===== src/rtl/oled_cmd_sequencer.sv =====
// oled_cmd_sequencer
// Brings the OLED panel out of reset, then streams the command ROM to the
// panel through i2c_master. Each I2C write is the control byte 0x00 followed
// by up to MAX_BURST command bytes. A NACKed write is repeated from the same
// ROM offset until the retry budget runs out. Completion and failure are
// reported on o_done / o_error.
module oled_cmd_sequencer #(
  parameter int         RST_CYCLES = 1_000_000,
  parameter int         SEQ_LEN    = 26,
  parameter int         MAX_BURST  = 16,
  parameter int         MAX_RETRY  = 2,
  parameter logic [7:0] DEV_ADDR   = 8'h3C,
  parameter int         AW         = (SEQ_LEN > 1) ? $clog2(SEQ_LEN) : 1
) (
  input  logic          i_clk,
  input  logic          i_rst,
  input  logic          i_start,
  output logic [AW-1:0] o_rom_addr,
  input  logic [7:0]    i_rom_data,
  output logic          o_oled_rst_n,
  output logic [9:0]    o_slave_addr,
  output logic [7:0]    o_byte_cnt,
  output logic [3:0]    o_control_reg,
  output logic [3:0]    o_mode_reg,
  output logic [7:0]    o_tx_data,
  input  logic          i_tx_data_needed,
  input  logic          i_i2c_done,
  input  logic          i_i2c_nack,
  output logic          o_busy,
  output logic          o_done,
  output logic          o_error
);

  // base runs from 0 up to and including SEQ_LEN, so it needs one more code
  // than the ROM address.
  localparam int BW = $clog2(SEQ_LEN + 1);
  localparam int CW = (RST_CYCLES > 1) ? $clog2(RST_CYCLES) : 1;
  localparam int RW = (MAX_RETRY > 0) ? $clog2(MAX_RETRY + 1) : 1;

  typedef enum logic [3:0] {
    S_IDLE,
    S_RST_LO,
    S_RST_HI,
    S_LOAD,
    S_START,
    S_STREAM,
    S_WAIT_DONE,
    S_DONE,
    S_ERROR
  } state_t;

  state_t        state;
  state_t        state_next;
  logic          busy_next;

  logic [CW-1:0] wait_cnt;
  logic [BW-1:0] base;
  logic [BW-1:0] base_plus;
  logic [RW-1:0] retry;
  logic [7:0]    sent;
  logic [7:0]    staging;
  logic [7:0]    chunk;
  logic          load_phase;
  logic          fetch_d1;
  logic          fetch_d2;
  int            remaining;

  logic          wait_last;
  logic          in_xfer;
  logic          nack_evt;
  logic          done_evt;
  logic          need_evt;
  logic          last_byte;
  logic          retry_ok;
  logic          seq_end;

  // The panel address and write mode never change.
  assign o_slave_addr = {2'b00, DEV_ADDR};
  assign o_mode_reg   = 4'b0000;

  // Chunk size for the current base, and the i2c_master events qualified by
  // state. A NACK wins over a simultaneous done; data requests are only
  // honoured in STREAM and only when no transaction end arrives with them.
  always_comb begin
    remaining = SEQ_LEN - int'(base);
    chunk     = (remaining < MAX_BURST) ? 8'(remaining) : 8'(MAX_BURST);
    base_plus = base + BW'(chunk);
    seq_end   = (int'(base) + int'(chunk)) >= SEQ_LEN;
    retry_ok  = int'(retry) < MAX_RETRY;
    wait_last = (wait_cnt == CW'(RST_CYCLES - 1));
    in_xfer   = (state == S_STREAM) || (state == S_WAIT_DONE);
    nack_evt  = in_xfer && i_i2c_nack;
    done_evt  = in_xfer && i_i2c_done && !i_i2c_nack;
    need_evt  = (state == S_STREAM) && i_tx_data_needed && !i_i2c_nack && !i_i2c_done;
    last_byte = need_evt && (sent == (chunk - 8'd1));
  end

  // State register.
  always_ff @(posedge i_clk) begin
    if (i_rst) begin
      state <= S_IDLE;
    end else begin
      state <= state_next;
    end
  end

  // Next-state decode; busy is derived from where the FSM is heading so the
  // registered outputs line up with the state they describe.
  always_comb begin
    state_next = state;
    busy_next  = 1'b0;
    unique case (state)
      S_IDLE: begin
        if (i_start) begin
          state_next = S_RST_LO;
        end
      end
      S_RST_LO: begin
        if (wait_last) begin
          state_next = S_RST_HI;
        end
      end
      S_RST_HI: begin
        if (wait_last) begin
          state_next = S_LOAD;
        end
      end
      S_LOAD: begin
        if (load_phase) begin
          state_next = S_START;
        end
      end
      S_START: begin
        state_next = S_STREAM;
      end
      S_STREAM, S_WAIT_DONE: begin
        if (nack_evt) begin
          state_next = retry_ok ? S_LOAD : S_ERROR;
        end else if (done_evt) begin
          state_next = seq_end ? S_DONE : S_LOAD;
        end else if (last_byte) begin
          state_next = S_WAIT_DONE;
        end
      end
      S_DONE, S_ERROR: begin
        state_next = S_IDLE;
      end
      default: begin
        state_next = S_IDLE;
      end
    endcase
    busy_next = (state_next == S_RST_LO) || (state_next == S_RST_HI) ||
                (state_next == S_LOAD)   || (state_next == S_START)  ||
                (state_next == S_STREAM) || (state_next == S_WAIT_DONE);
  end

  // Datapath: reset-pin timing, ROM addressing with a one-byte staging
  // register, transaction bookkeeping and the registered status outputs.
  // The ROM address is set on entry to LOAD so the second LOAD cycle sees
  // valid data; in STREAM the address advances on each data request and the
  // refetched byte lands in staging two cycles later.
  always_ff @(posedge i_clk) begin
    if (i_rst) begin
      o_oled_rst_n  <= 1'b1;
      o_busy        <= 1'b0;
      o_done        <= 1'b0;
      o_error       <= 1'b0;
      o_control_reg <= 4'b0000;
      o_byte_cnt    <= 8'd0;
      o_tx_data     <= 8'd0;
      o_rom_addr    <= '0;
      wait_cnt      <= '0;
      base          <= '0;
      retry         <= '0;
      sent          <= 8'd0;
      staging       <= 8'd0;
      load_phase    <= 1'b0;
      fetch_d1      <= 1'b0;
      fetch_d2      <= 1'b0;
    end else begin
      o_oled_rst_n  <= (state_next != S_RST_LO);
      o_busy        <= busy_next;
      o_done        <= (state_next == S_DONE);
      o_control_reg <= (state_next == S_START) ? 4'b1000 : 4'b0000;

      if (((state == S_RST_LO) || (state == S_RST_HI)) && !wait_last) begin
        wait_cnt <= wait_cnt + CW'(1);
      end else begin
        wait_cnt <= '0;
      end

      load_phase <= (state == S_LOAD) && !load_phase;
      fetch_d1   <= need_evt && !last_byte;
      fetch_d2   <= fetch_d1;

      if ((state == S_IDLE) && i_start) begin
        o_error <= 1'b0;
        base    <= '0;
        retry   <= '0;
      end

      if (state_next == S_ERROR) begin
        o_error <= 1'b1;
      end

      if ((state == S_RST_HI) && wait_last) begin
        o_rom_addr <= '0;
      end

      if (state == S_LOAD) begin
        o_byte_cnt <= chunk + 8'd1;
        o_tx_data  <= 8'h00;
        sent       <= 8'd0;
        if (load_phase) begin
          staging <= i_rom_data;
        end
      end else if (fetch_d2) begin
        staging <= i_rom_data;
      end

      if (need_evt) begin
        o_tx_data <= staging;
        sent      <= sent + 8'd1;
        if (!last_byte) begin
          o_rom_addr <= o_rom_addr + AW'(1);
        end
      end

      if (nack_evt) begin
        if (retry_ok) begin
          retry      <= retry + RW'(1);
          o_rom_addr <= AW'(base);
        end
      end else if (done_evt) begin
        base  <= base_plus;
        retry <= '0;
        if (!seq_end) begin
          o_rom_addr <= AW'(base_plus);
        end
      end
    end
  end

endmodule

===== config.mk =====
export PLATFORM = asap7
export DESIGN_NAME = oled_cmd_sequencer
export DESIGN_NICKNAME = d
export VERILOG_FILES = /design/src/rtl/oled_cmd_sequencer.sv
export SDC_FILE = /design/constraint.sdc
export NUM_CORES = 1
export LEC_CHECK = 0
export ABC_AREA = 0
export BUFFER_PORTS_ARGS = -buffer_cell BUFx2_ASAP7_75t_R
export CORE_AREA = 2 2 12.2 12.4
export CORNER = TC
export CTS_BUF_LIST = BUFx16f_ASAP7_75t_R
export DETAILED_ROUTE_END_ITERATION = 7
export DIE_AREA = 0 0 14.2 14.4
export PLACE_DENSITY = 0.83
export SKIP_LAST_GASP = 1
export SLEW_MARGIN = 20
export SYNTH_ARGS = -nofsm -noshare
export SYNTH_HDL_FRONTEND = slang
export SYNTH_SLANG_ARGS = --single-unit

===== constraint.sdc =====
# times in ps, capacitances in fF
create_clock -name i_clk -period 740 [get_ports i_clk]
set_input_delay 37 -clock i_clk [delete_from_list [all_inputs] [get_ports i_clk]]
set_output_delay 37 -clock i_clk [all_outputs]
set_load 1 [all_outputs]

==> results_dict.tcl, run 1 <==
set metrics [dict create \
    crit_path_max_incr_delay_ps 68 \
    portion_of_the_post_synthesis_area_used_by_sequential_elements_pct 38.5 \
    registers.top_by_ff_count "wait_cnt" \
    gr-total-overflow 0 \
    multi_input_area_um2 28.8 \
    clock-sinks 74 \
    start_util_pct 55.6 \
    unrepaired_setup_endpoints_after_global_routing "false" \
    count_of_pins_on_the_block_boundary 57 \
    mapped_cell_area_um2 56.1 \
    worst_ep_required_time_ps 774 \
    largest_register_ff_count 20 \
    clk_transition_reported_paths_ps 12 \
    yosys.cell_types.count 30 \
    wire_length_of_the_first_global_routing_pass_mm 1.72 \
    fin_tns_setup_ps 0 \
    critical-path-top-cell-by-count "OR4x1_ASAP7_75t_R" \
    post_route_core_utilization_pct 61.7 \
    cp_cell_sequence "OR5x1, OR2x2, OR4x1, OR5x1, OR4x1, OR4x1, XOR2x2, AND2x2" \
    timing_hold_violations_final 0 \
    timing_worst_setup_path_type "flop to flop" \
    height_of_the_die_um 14.4 \
    fin_worst_skew_ps 3.81 \
    holdCritPathClass "input port to flop" \
    number_of_hold_buffers_added_after_cts 0 \
    post-cts-setup-buffer-count 0 \
    vias 3924 \
    drt-vias-per-instance 6.99 \
    layout-drive-gt1-share_pct 27.9 \
    buffer_ports.inserted 39 \
    setup.worst_path.end_class "flop" \
    drv_slew 0 \
    achievable-frequency_mhz 2190 \
    number_of_global_route_vias_before_repair 3661 \
    layout.filler_cells 487 \
    nets 497 \
    critPathBufInv 0 \
    cpLargestDelayFamily "simple AND/OR/NAND/NOR gates" \
    report.final.setup_viol 0 \
    cp-start-kind "flop" \
    tightest_slew_ps 192 \
    postSynthCellCount 463 \
    worst_path_arrival_time_ps 491 \
    period_minus_slack_ps 457 \
    dpl_worst_slack_ps 279 \
    drt_pass1_iterations 4 \
    design_area_um2 62.3 \
    worst_slew_margin_rel_pct 40.0 \
    drt_first_iter_violations 97 \
    cts-root-buf "BUFx16f_ASAP7_75t_R" \
    gp_congestion 0.555 \
    fin_crit_sh_pct 61.8 \
    routed_wl_mm 1.05 \
    fp.dieArea_um2 204 \
    tritoncts "built" \
    wl_per_cell_um 1.87 \
    fin_ws_ps 283 \
    dp.final_hpwl_um 757 \
    cts.htree.levels 3 \
    p_leak_nw 60.7 \
    timing.critical_path.fanout_max 5 \
    postPlaceCellArea_um2 58.5 \
    ys_seq_elements 74 \
    ff_latch_area_um2 21.6 \
    synthToLayoutAreaGrowth_pct 11.0 \
    outcome "completed" \
    timing.hold.ws_ps 21.4 \
    detail_route.drc_violations 0 \
    synth-warning-count 1 \
    max_cap_violations 0 \
    power.density_nw_per_um2 4570 \
    n_antenna_cell 0 \
    clkLatencyLatePin_ps 48 \
    die_width_um 14.2 \
    grt_use_total_pct 6.32 \
    vdd_drop_max_v 0.00206 \
    cts_made_buffers 9 \
    clock_path_buffers 2 \
    core_um2 101 \
    cp_slowest_cell "OR5x1_ASAP7_75t_R" \
    synth_area_per_cell_um2 0.121 \
    antenna_left 0 \
    ctsResizeCount 0 \
    row_count 37 \
    maximum_number_of_pins_on_one_net_before_global_route_repair 31 \
]
Yosys cell counts, drive strengths merged:
cell type	instances	share of area, %
NAND2	36	5.6
NOR2	24	3.7
TIELO	1	0.078
XNOR2	5	1.4
NOR3	2	0.57
OA31	1	0.39
AO22	2	0.47
AO21	23	3.6
OR2	10	1.6
AOI21	10	2.1
INV	55	4.3
AO221	3	0.78
OR5	3	0.62
AOI211	2	0.62
AOI22	1	0.26
AND3	27	4.2
DFFHQN	74	38
OA211	18	3.7
OAI21	10	2.1
AND2	17	2.7
TIEHI	1	0.078
OR3	31	4.8
OA21	25	4.5
OA22	1	0.26
BUF	45	5.8
AND5	1	0.21
AO32	4	0.83
OR4	14	2.5
AND4	12	2.2
XOR2	5	1.4
routing by layer:
metal / track usage, % / vias up / routed length (µm)
M3: 12.1 / 238 / 498
M7: 0 / - / 0
M1: - / 1575 / -
M6: 0 / 0 / 0
M5: 2.14 / 0 / 45
M2: 14.0 / 2060 / 388
M4: 2.66 / 51 / 117
kinds of logic after synthesis:
group / count (synthesis) / share of synthesized area (%)
AOI/OAI and AO/OA: 100 / 19.6
xor gates and xnor gates: 10 / 2.86
buffers and inverters: 100 / 10.1
DFF: 74 / 38.5
other: 2 / 0.156
and+or+nand+nor: 177 / 28.7
layout by cell type (no fill, tap or decap), drive strengths merged, types with 5 or more instances in the layout:
| cell | synthesis | layout |
|---|---|---|
| OA21 | 25 | 25 |
| OR3 | 31 | 31 |
| OR2 | 10 | 10 |
| AND4 | 12 | 12 |
| DFFHQN | 74 | 74 |
| NOR2 | 24 | 24 |
| TIELO | 1 | 13 |
| XNOR2 | 5 | 5 |
| XOR2 | 5 | 5 |
| AND2 | 17 | 17 |
| OR4 | 14 | 14 |
| INV | 55 | 59 |
| AND3 | 27 | 27 |
| OAI21 | 10 | 10 |
| OA211 | 18 | 18 |
| BUF | 45 | 50 |
| AOI21 | 10 | 10 |
| NAND2 | 36 | 36 |
| AO21 | 23 | 23 |
report_power, final:
group	switching, mW	internal [mW]	leakage, nW	total, mW
Clock	0.0516	0.103	5.86	0.155
Combinational	0.00553	0.00326	38.6	0.00883
Sequential	0.000579	0.120	16.2	0.121
area by class of cell:
type	count	area share (%)
Timing Repair Buffer	39	4.57
Clock inverter	4	0.398
Sequential cell	74	34.7
Multi-Input combinational cell	287	46.2
Tie cell	17	1.19
Clock buffer	11	5.67
Tap cell	74	3.47
Inverter	55	3.86
path summary, 6_finish.rpt:
path,from,to,slack [ps],depth (start not counted)
min reg2reg,fetch_d1,fetch_d2,46,1
max,wait_cnt[0],wait_cnt[19],283,8
max reg2reg,wait_cnt[0],wait_cnt[19],283,8
min,i_rom_data[5],staging[5],21,2
stage by stage:
| stage | power, mW | std cells |
|---|---|---|
| 3_3_place_gp | 0.132 | 546 |
| 4_1_cts | 0.285 | 561 |
| 5_1_grt | 0.290 | 561 |
| 3_5_place_dp | 0.133 | 546 |
| 6_report | 0.284 | 561 |
| 2_1_floorplan | 0.132 | 478 |
Power figures use the tool's default switching activity.
==> run 2, diff against run 1 <==
==> constraint.sdc (replaced) <==
# times in ps, capacitances in fF
create_clock -name i_clk -period 430 [get_ports i_clk]
set_input_delay 21.5 -clock i_clk [delete_from_list [all_inputs] [get_ports i_clk]]
set_output_delay 21.5 -clock i_clk [all_outputs]
set_load 1 [all_outputs]
==> run 2 against run 1 <==
Net effect: setup slack got worse by 250 ps; critical path type unchanged; largest cell class unchanged; combinational power rose by 80%; non-clock buffer count rose by 12; sequential cell count did not move; clock power rose by 57%; fmax rose by 15%; final cell count rose by 2.3%; design area rose by 1.1%; worst hold slack got worse by 16 ps; clock-buffer cell count fell by 2; sequential power rose by 72%; routed wire length rose by 0.19%.
==> results_dict.tcl, run 2 (synthesis results as in run 1) <==
set metrics [dict create \
    cts_made_buffers 9 \
    cp_slowest_cell "DFFHQNx1_ASAP7_75t_R" \
    power.density_nw_per_um2 7420 \
    cts.htree.levels 3 \
    number_of_global_route_vias_before_repair 3601 \
    tightest_slew_ps 146 \
    p_leak_nw 62.2 \
    top_signal_layer_used "M5" \
    critical-path-top-cell-by-count "OR4x1_ASAP7_75t_R" \
    achievable-frequency_mhz 2520 \
    mostFrequentLayoutCell "DFFHQNx1_ASAP7_75t_R" \
    fin_crit_sh_pct 92.1 \
    vias 3996 \
    setup.reg_to_reg.worst_slack_ps 34 \
    rr_worst_depth 8 \
    crit_path_max_incr_delay_ps 63 \
    tritoncts "built" \
    depth_of_the_worst_hold_timing_path 2 \
    wire_length_of_the_first_global_routing_pass_mm 1.71 \
    cp_cell_sequence "OR5x1, OR2x2, OR4x1, OR5x1, OR4x1, OR4x1, XOR2x2, AND2x2" \
    synthToLayoutAreaGrowth_pct 12.2 \
    timing.critical_path.fanout_max 5 \
    mostFrequentLayoutCells "DFFHQNx1_ASAP7_75t_R, INVx1_ASAP7_75t_R, BUFx2_ASAP7_75t_R" \
    clock-sinks 74 \
    timing.hold.ws_ps 5.18 \
    instances_no_fill 574 \
    detail_route.drc_violations 0 \
    fin_worst_skew_ps 5.05 \
    timing_worst_setup_path_type "flop to flop" \
    count_of_pins_on_the_block_boundary 57 \
    buffer_ports.inserted 39 \
    nets 509 \
    antenna_left 0 \
    clkLatencyLatePin_ps 49 \
    registers.top_by_ff_count "wait_cnt" \
    critical_path.reg2reg.startpoint "wait_cnt[1]" \
    cp-start-kind "flop" \
    layout.filler_cells 555 \
    hold_end "staging[4]" \
    setup.worst_path.end_class "flop" \
    max_cap_violations 0 \
    wl_m2_um 390 \
    vdd_drop_max_v 0.00386 \
    number_of_hold_buffers_added_after_cts 0 \
    height_of_the_die_um 14.4 \
    worst_ep_required_time_ps 463 \
    n_antenna_cell 0 \
    maximum_number_of_pins_on_one_net_before_global_route_repair 30 \
    period_minus_slack_ps 396 \
    holdCritPathClass "input port to flop" \
    drv_slew 0 \
    die_width_um 14.2 \
    gr-total-overflow 0 \
    outcome "completed" \
    fp.dieArea_um2 204 \
    ff_latch_area_um2 21.6 \
    end_of_the_worst_register_to_register_path "wait_cnt[19]" \
    start_util_pct 55.6 \
    report.final.setup_viol 0 \
    largest_register_ff_count 20 \
    drt_pass1_iterations 4 \
    grt_use_total_pct 6.38 \
    ctsResizeCount 0 \
    hold_path_startpoint "i_rom_data[4]" \
    routed_wl_mm 1.05 \
    unrepaired_setup_endpoints_after_global_routing "false" \
    cts-root-buf "BUFx16f_ASAP7_75t_R" \
    gp_congestion 0.565 \
    post-cts-setup-buffer-count 0 \
    wl_per_cell_um 1.83 \
    row_count 37 \
    multi_input_area_um2 28.8 \
    timing_hold_violations_final 0 \
    layout-drive-gt1-share_pct 29.6 \
    core_um2 101 \
    dp.final_hpwl_um 782 \
    clk_transition_reported_paths_ps 11 \
    worst_slew_margin_rel_pct 54.3 \
    clock_path_buffers 2 \
    place_inst 558 \
    drt_first_iter_violations 83 \
    route.m4.wl_um 113 \
    worst_path_arrival_time_ps 429 \
    m3_length_um 511 \
    drt-vias-per-instance 6.96 \
]
==> run 2: where the power goes <==
part | switching [mW] | leakage, nW | internal, mW | total, mW
Sequential | 0.000840 | 16.2 | 0.207 | 0.208
Clock | 0.0930 | 5.22 | 0.150 | 0.243
Combinational | 0.00978 | 40.8 | 0.00612 | 0.0159
==> run 2: metal layers <==
metal  global-route usage (%)  up-vias
M2                       14.1     2092
M6                          0        0
M7                          0        -
M5                       2.28        0
M4                       2.45       50
M1                          -     1600
M3                       12.3      254
==> run 2: worst max path at each step <==
stage	start	endpoint	slack [ps]	cells past startpoint
after floorplan	wait_cnt[0]	wait_cnt[19]	-4	8
after global placement	wait_cnt[1]	wait_cnt[19]	38	8
after detailed placement	wait_cnt[1]	wait_cnt[19]	32	8
after CTS	wait_cnt[1]	wait_cnt[19]	35	8
after global routing	wait_cnt[1]	wait_cnt[19]	25	8
final	wait_cnt[1]	wait_cnt[19]	34	8
==> run 2: metrics by stage <==
step | cell area, µm² | TNS [ps] | utilization, % | setup slack (ps) | total power [mW]
final | 63.0 | 0 | 62.4 | 33.9 | 0.467
after global routing | 63.0 | 0 | 62.4 | 25.4 | 0.477
after CTS | 63.0 | 0 | 62.4 | 35.0 | 0.469
after detailed placement | 59.5 | 0 | 59.0 | 32.3 | 0.229
after global placement | 59.5 | 0 | 59.0 | 38.3 | 0.229
after floorplan | 56.8 | -3.67 | - | -3.67 | 0.227
==> run 2: layout make-up <==
class,count,area share [%]
clock inverter,7,0.880
timing repair buffer,51,6.18
clock buffer,9,4.58
tie,17,1.18
multi-input combinational,287,45.7
sequential,74,34.3
inverter,55,3.82
tap,74,3.43
==> run 2: critical path: cells and delay by family (launching register included) <==
family           cells  cell delay, ps
flip-flops           1              63
AND/OR/NAND/NOR      7             284
XOR/XNOR             1              35
==> run 3, diff against run 2 <==
--- a/config.mk
+++ b/config.mk
@@ -12,7 +12,8 @@
 export CTS_BUF_LIST = BUFx16f_ASAP7_75t_R
 export DETAILED_ROUTE_END_ITERATION = 7
 export DIE_AREA = 0 0 14.2 14.4
-export PLACE_DENSITY = 0.83
+export GPL_ROUTABILITY_DRIVEN = 0
+export PLACE_DENSITY = 0.74
 export SKIP_LAST_GASP = 1
 export SLEW_MARGIN = 20
 export SYNTH_ARGS = -nofsm -noshare
==> run 3 against run 2 <==
Net effect: clock power rose by 12%; sequential cell count unchanged; design area rose by 0.69%; non-clock buffer count unchanged; largest power group unchanged; via count shrank 0.70%; routed wire length grew 0.86%; critical path type unchanged.
==> results_dict.tcl, run 3 (synthesis results as in run 1) <==
set metrics [dict create \
    outcome "completed" \
    fin_worst_skew_ps 8.45 \
    mostFrequentLayoutCell "DFFHQNx1_ASAP7_75t_R" \
    maximum_number_of_pins_on_one_net_before_global_route_repair 30 \
    cp_cell_sequence "OR5x1, OR2x2, OR4x1, OR5x1, OR4x1, OR4x1, XOR2x2, AND2x2" \
    gr-total-overflow 0 \
    mostFrequentLayoutCells "DFFHQNx1_ASAP7_75t_R, INVx1_ASAP7_75t_R, BUFx2_ASAP7_75t_R" \
    timing_worst_setup_path_type "flop to flop" \
    post-layout-total-power_mw 0.497 \
    cts_made_buffers 9 \
    ff_latch_area_um2 21.6 \
    clkLatencyLatePin_ps 52 \
    tritoncts "built" \
    timing_hold_violations_final 0 \
    pwr-share-seq_pct 41.9 \
    drt_pass1_iterations 3 \
    number_of_global_route_vias_before_repair 3578 \
    holdCritPathClass "input port to flop" \
    wl_per_cell_um 1.85 \
    start_util_pct 55.6 \
    grt_use_total_pct 6.31 \
    n_antenna_cell 0 \
    power.density_nw_per_um2 7830 \
    core_um2 101 \
    achievable-frequency_mhz 2480 \
    drt-vias-per-instance 6.92 \
    clockPowerShare_pct 54.9 \
    worst_slew_margin_rel_pct 55.1 \
    clk_transition_reported_paths_ps 13 \
    vdd_drop_max_v 0.00372 \
    dp.final_hpwl_um 773 \
    ctsResizeCount 0 \
    report.final.setup_viol 0 \
    design_area_um2 63.4 \
    routed_wl_mm 1.06 \
    die_width_um 14.2 \
    fp.dieArea_um2 204 \
    unrepaired_setup_endpoints_after_global_routing "false" \
    cp-start-kind "flop" \
    timing.critical_path.fanout_max 5 \
    worst_ep_required_time_ps 467 \
    period_minus_slack_ps 404 \
    cts-root-buf "BUFx16f_ASAP7_75t_R" \
    synthToLayoutAreaGrowth_pct 13.0 \
    postPlaceCellArea_um2 59.5 \
    layout-drive-gt1-share_pct 29.7 \
    count_of_pins_on_the_block_boundary 57 \
    antenna_left 0 \
    cp_slowest_cell "OR5x1_ASAP7_75t_R" \
    row_count 37 \
    p_comb_share_pct 3.2 \
    post-cts-setup-buffer-count 0 \
    drv_slew 0 \
    buffer_ports.inserted 39 \
    tightest_slew_ps 144 \
    clock-sinks 74 \
    detail_route.drc_violations 0 \
    height_of_the_die_um 14.4 \
    drt_first_iter_violations 60 \
    nets 509 \
    cts.htree.levels 3 \
    p_leak_nw 63.1 \
    internal_power_mw 0.392 \
    wire_length_of_the_first_global_routing_pass_mm 1.72 \
    layout.filler_cells 520 \
    number_of_hold_buffers_added_after_cts 0 \
    worst_path_arrival_time_ps 441 \
    vias 3968 \
    power_switching_mw 0.104 \
    crit_path_max_incr_delay_ps 63 \
    multi_input_area_um2 28.8 \
    largest_register_ff_count 20 \
    registers.top_by_ff_count "wait_cnt" \
    swShare_pct 21.0 \
    max_cap_violations 0 \
    fin_crit_sh_pct 93.9 \
    critical-path-top-cell-by-count "OR4x1_ASAP7_75t_R" \
    setup.worst_path.end_class "flop" \
    clock_path_buffers 2 \
]
run 3: changes by cell type in the layout (fill, tap and decap cells not counted):
cell,previous run,this run
INVx5_ASAP7_75t_R,0,1
INVx1_ASAP7_75t_R,56,55
INVx3_ASAP7_75t_R,3,1
BUFx16f_ASAP7_75t_R,9,11
INVx6_ASAP7_75t_R,2,1
run 3: worst paths after layout:
check	start	endpoint	slack (ps)	cells after the start
hold reg to reg	fetch_d1	fetch_d2	50	1
setup reg to reg	wait_cnt[2]	wait_cnt[19]	26	8
setup / recovery	wait_cnt[2]	wait_cnt[19]	26	8
hold / removal	i_rom_data[4]	staging[4]	2	2
run 3: power by group through the flow:
stage | clock network [mW] | logic, mW | registers [mW]
after global routing | 0.281 | 0.0173 | 0.208
after global placement | 0 | 0.0158 | 0.213
after floorplan | 0 | 0.0148 | 0.213
after CTS | 0.274 | 0.0159 | 0.208
after detailed placement | 0 | 0.0159 | 0.213
final | 0.273 | 0.0161 | 0.208
run 3: stage by stage:
stage | util, % | worst slack (ps) | instances | setup TNS (ps) | hold WS, ps
global placement | 59.0 | 26.1 | 558 | 0 | 49.2
global route | 62.9 | 14.4 | 573 | 0 | 3.10
detailed placement | 59.0 | 23.4 | 558 | 0 | 49.6
CTS | 62.9 | 24.6 | 573 | 0 | 4.99
finish | 62.9 | 26.2 | 573 | 0 | 1.77
floorplan | - | -3.67 | 478 | -3.67 | 40.9
run 3: cell type report:
cell class              count  share of cell area (%)
multi-input cells         287                    45.3
flip-flops and latches     74                    34.0
repair buffers             51                    6.14
clock buffers              11                    5.56
inverters                  55                    3.79
well taps                  74                    3.40
tie cells                  17                    1.17
clock inverters             4                   0.552
run 3: metal layers:
metal | vias up | track usage, % | wire length (µm)
M1 | 1599 | - | -
M2 | 2095 | 15.0 | 443
M3 | 234 | 11.8 | 486
M4 | 40 | 2.00 | 101
M5 | 0 | 1.96 | 30
M6 | 0 | 0 | 0
M7 | - | 0 | 0
run 3: critical path: cells and delay by family (launching register included):
family / cells / cell delay [ps]
and+or+nand+nor: 7 / 298
xor gates and xnor gates: 1 / 35
DFF: 1 / 59
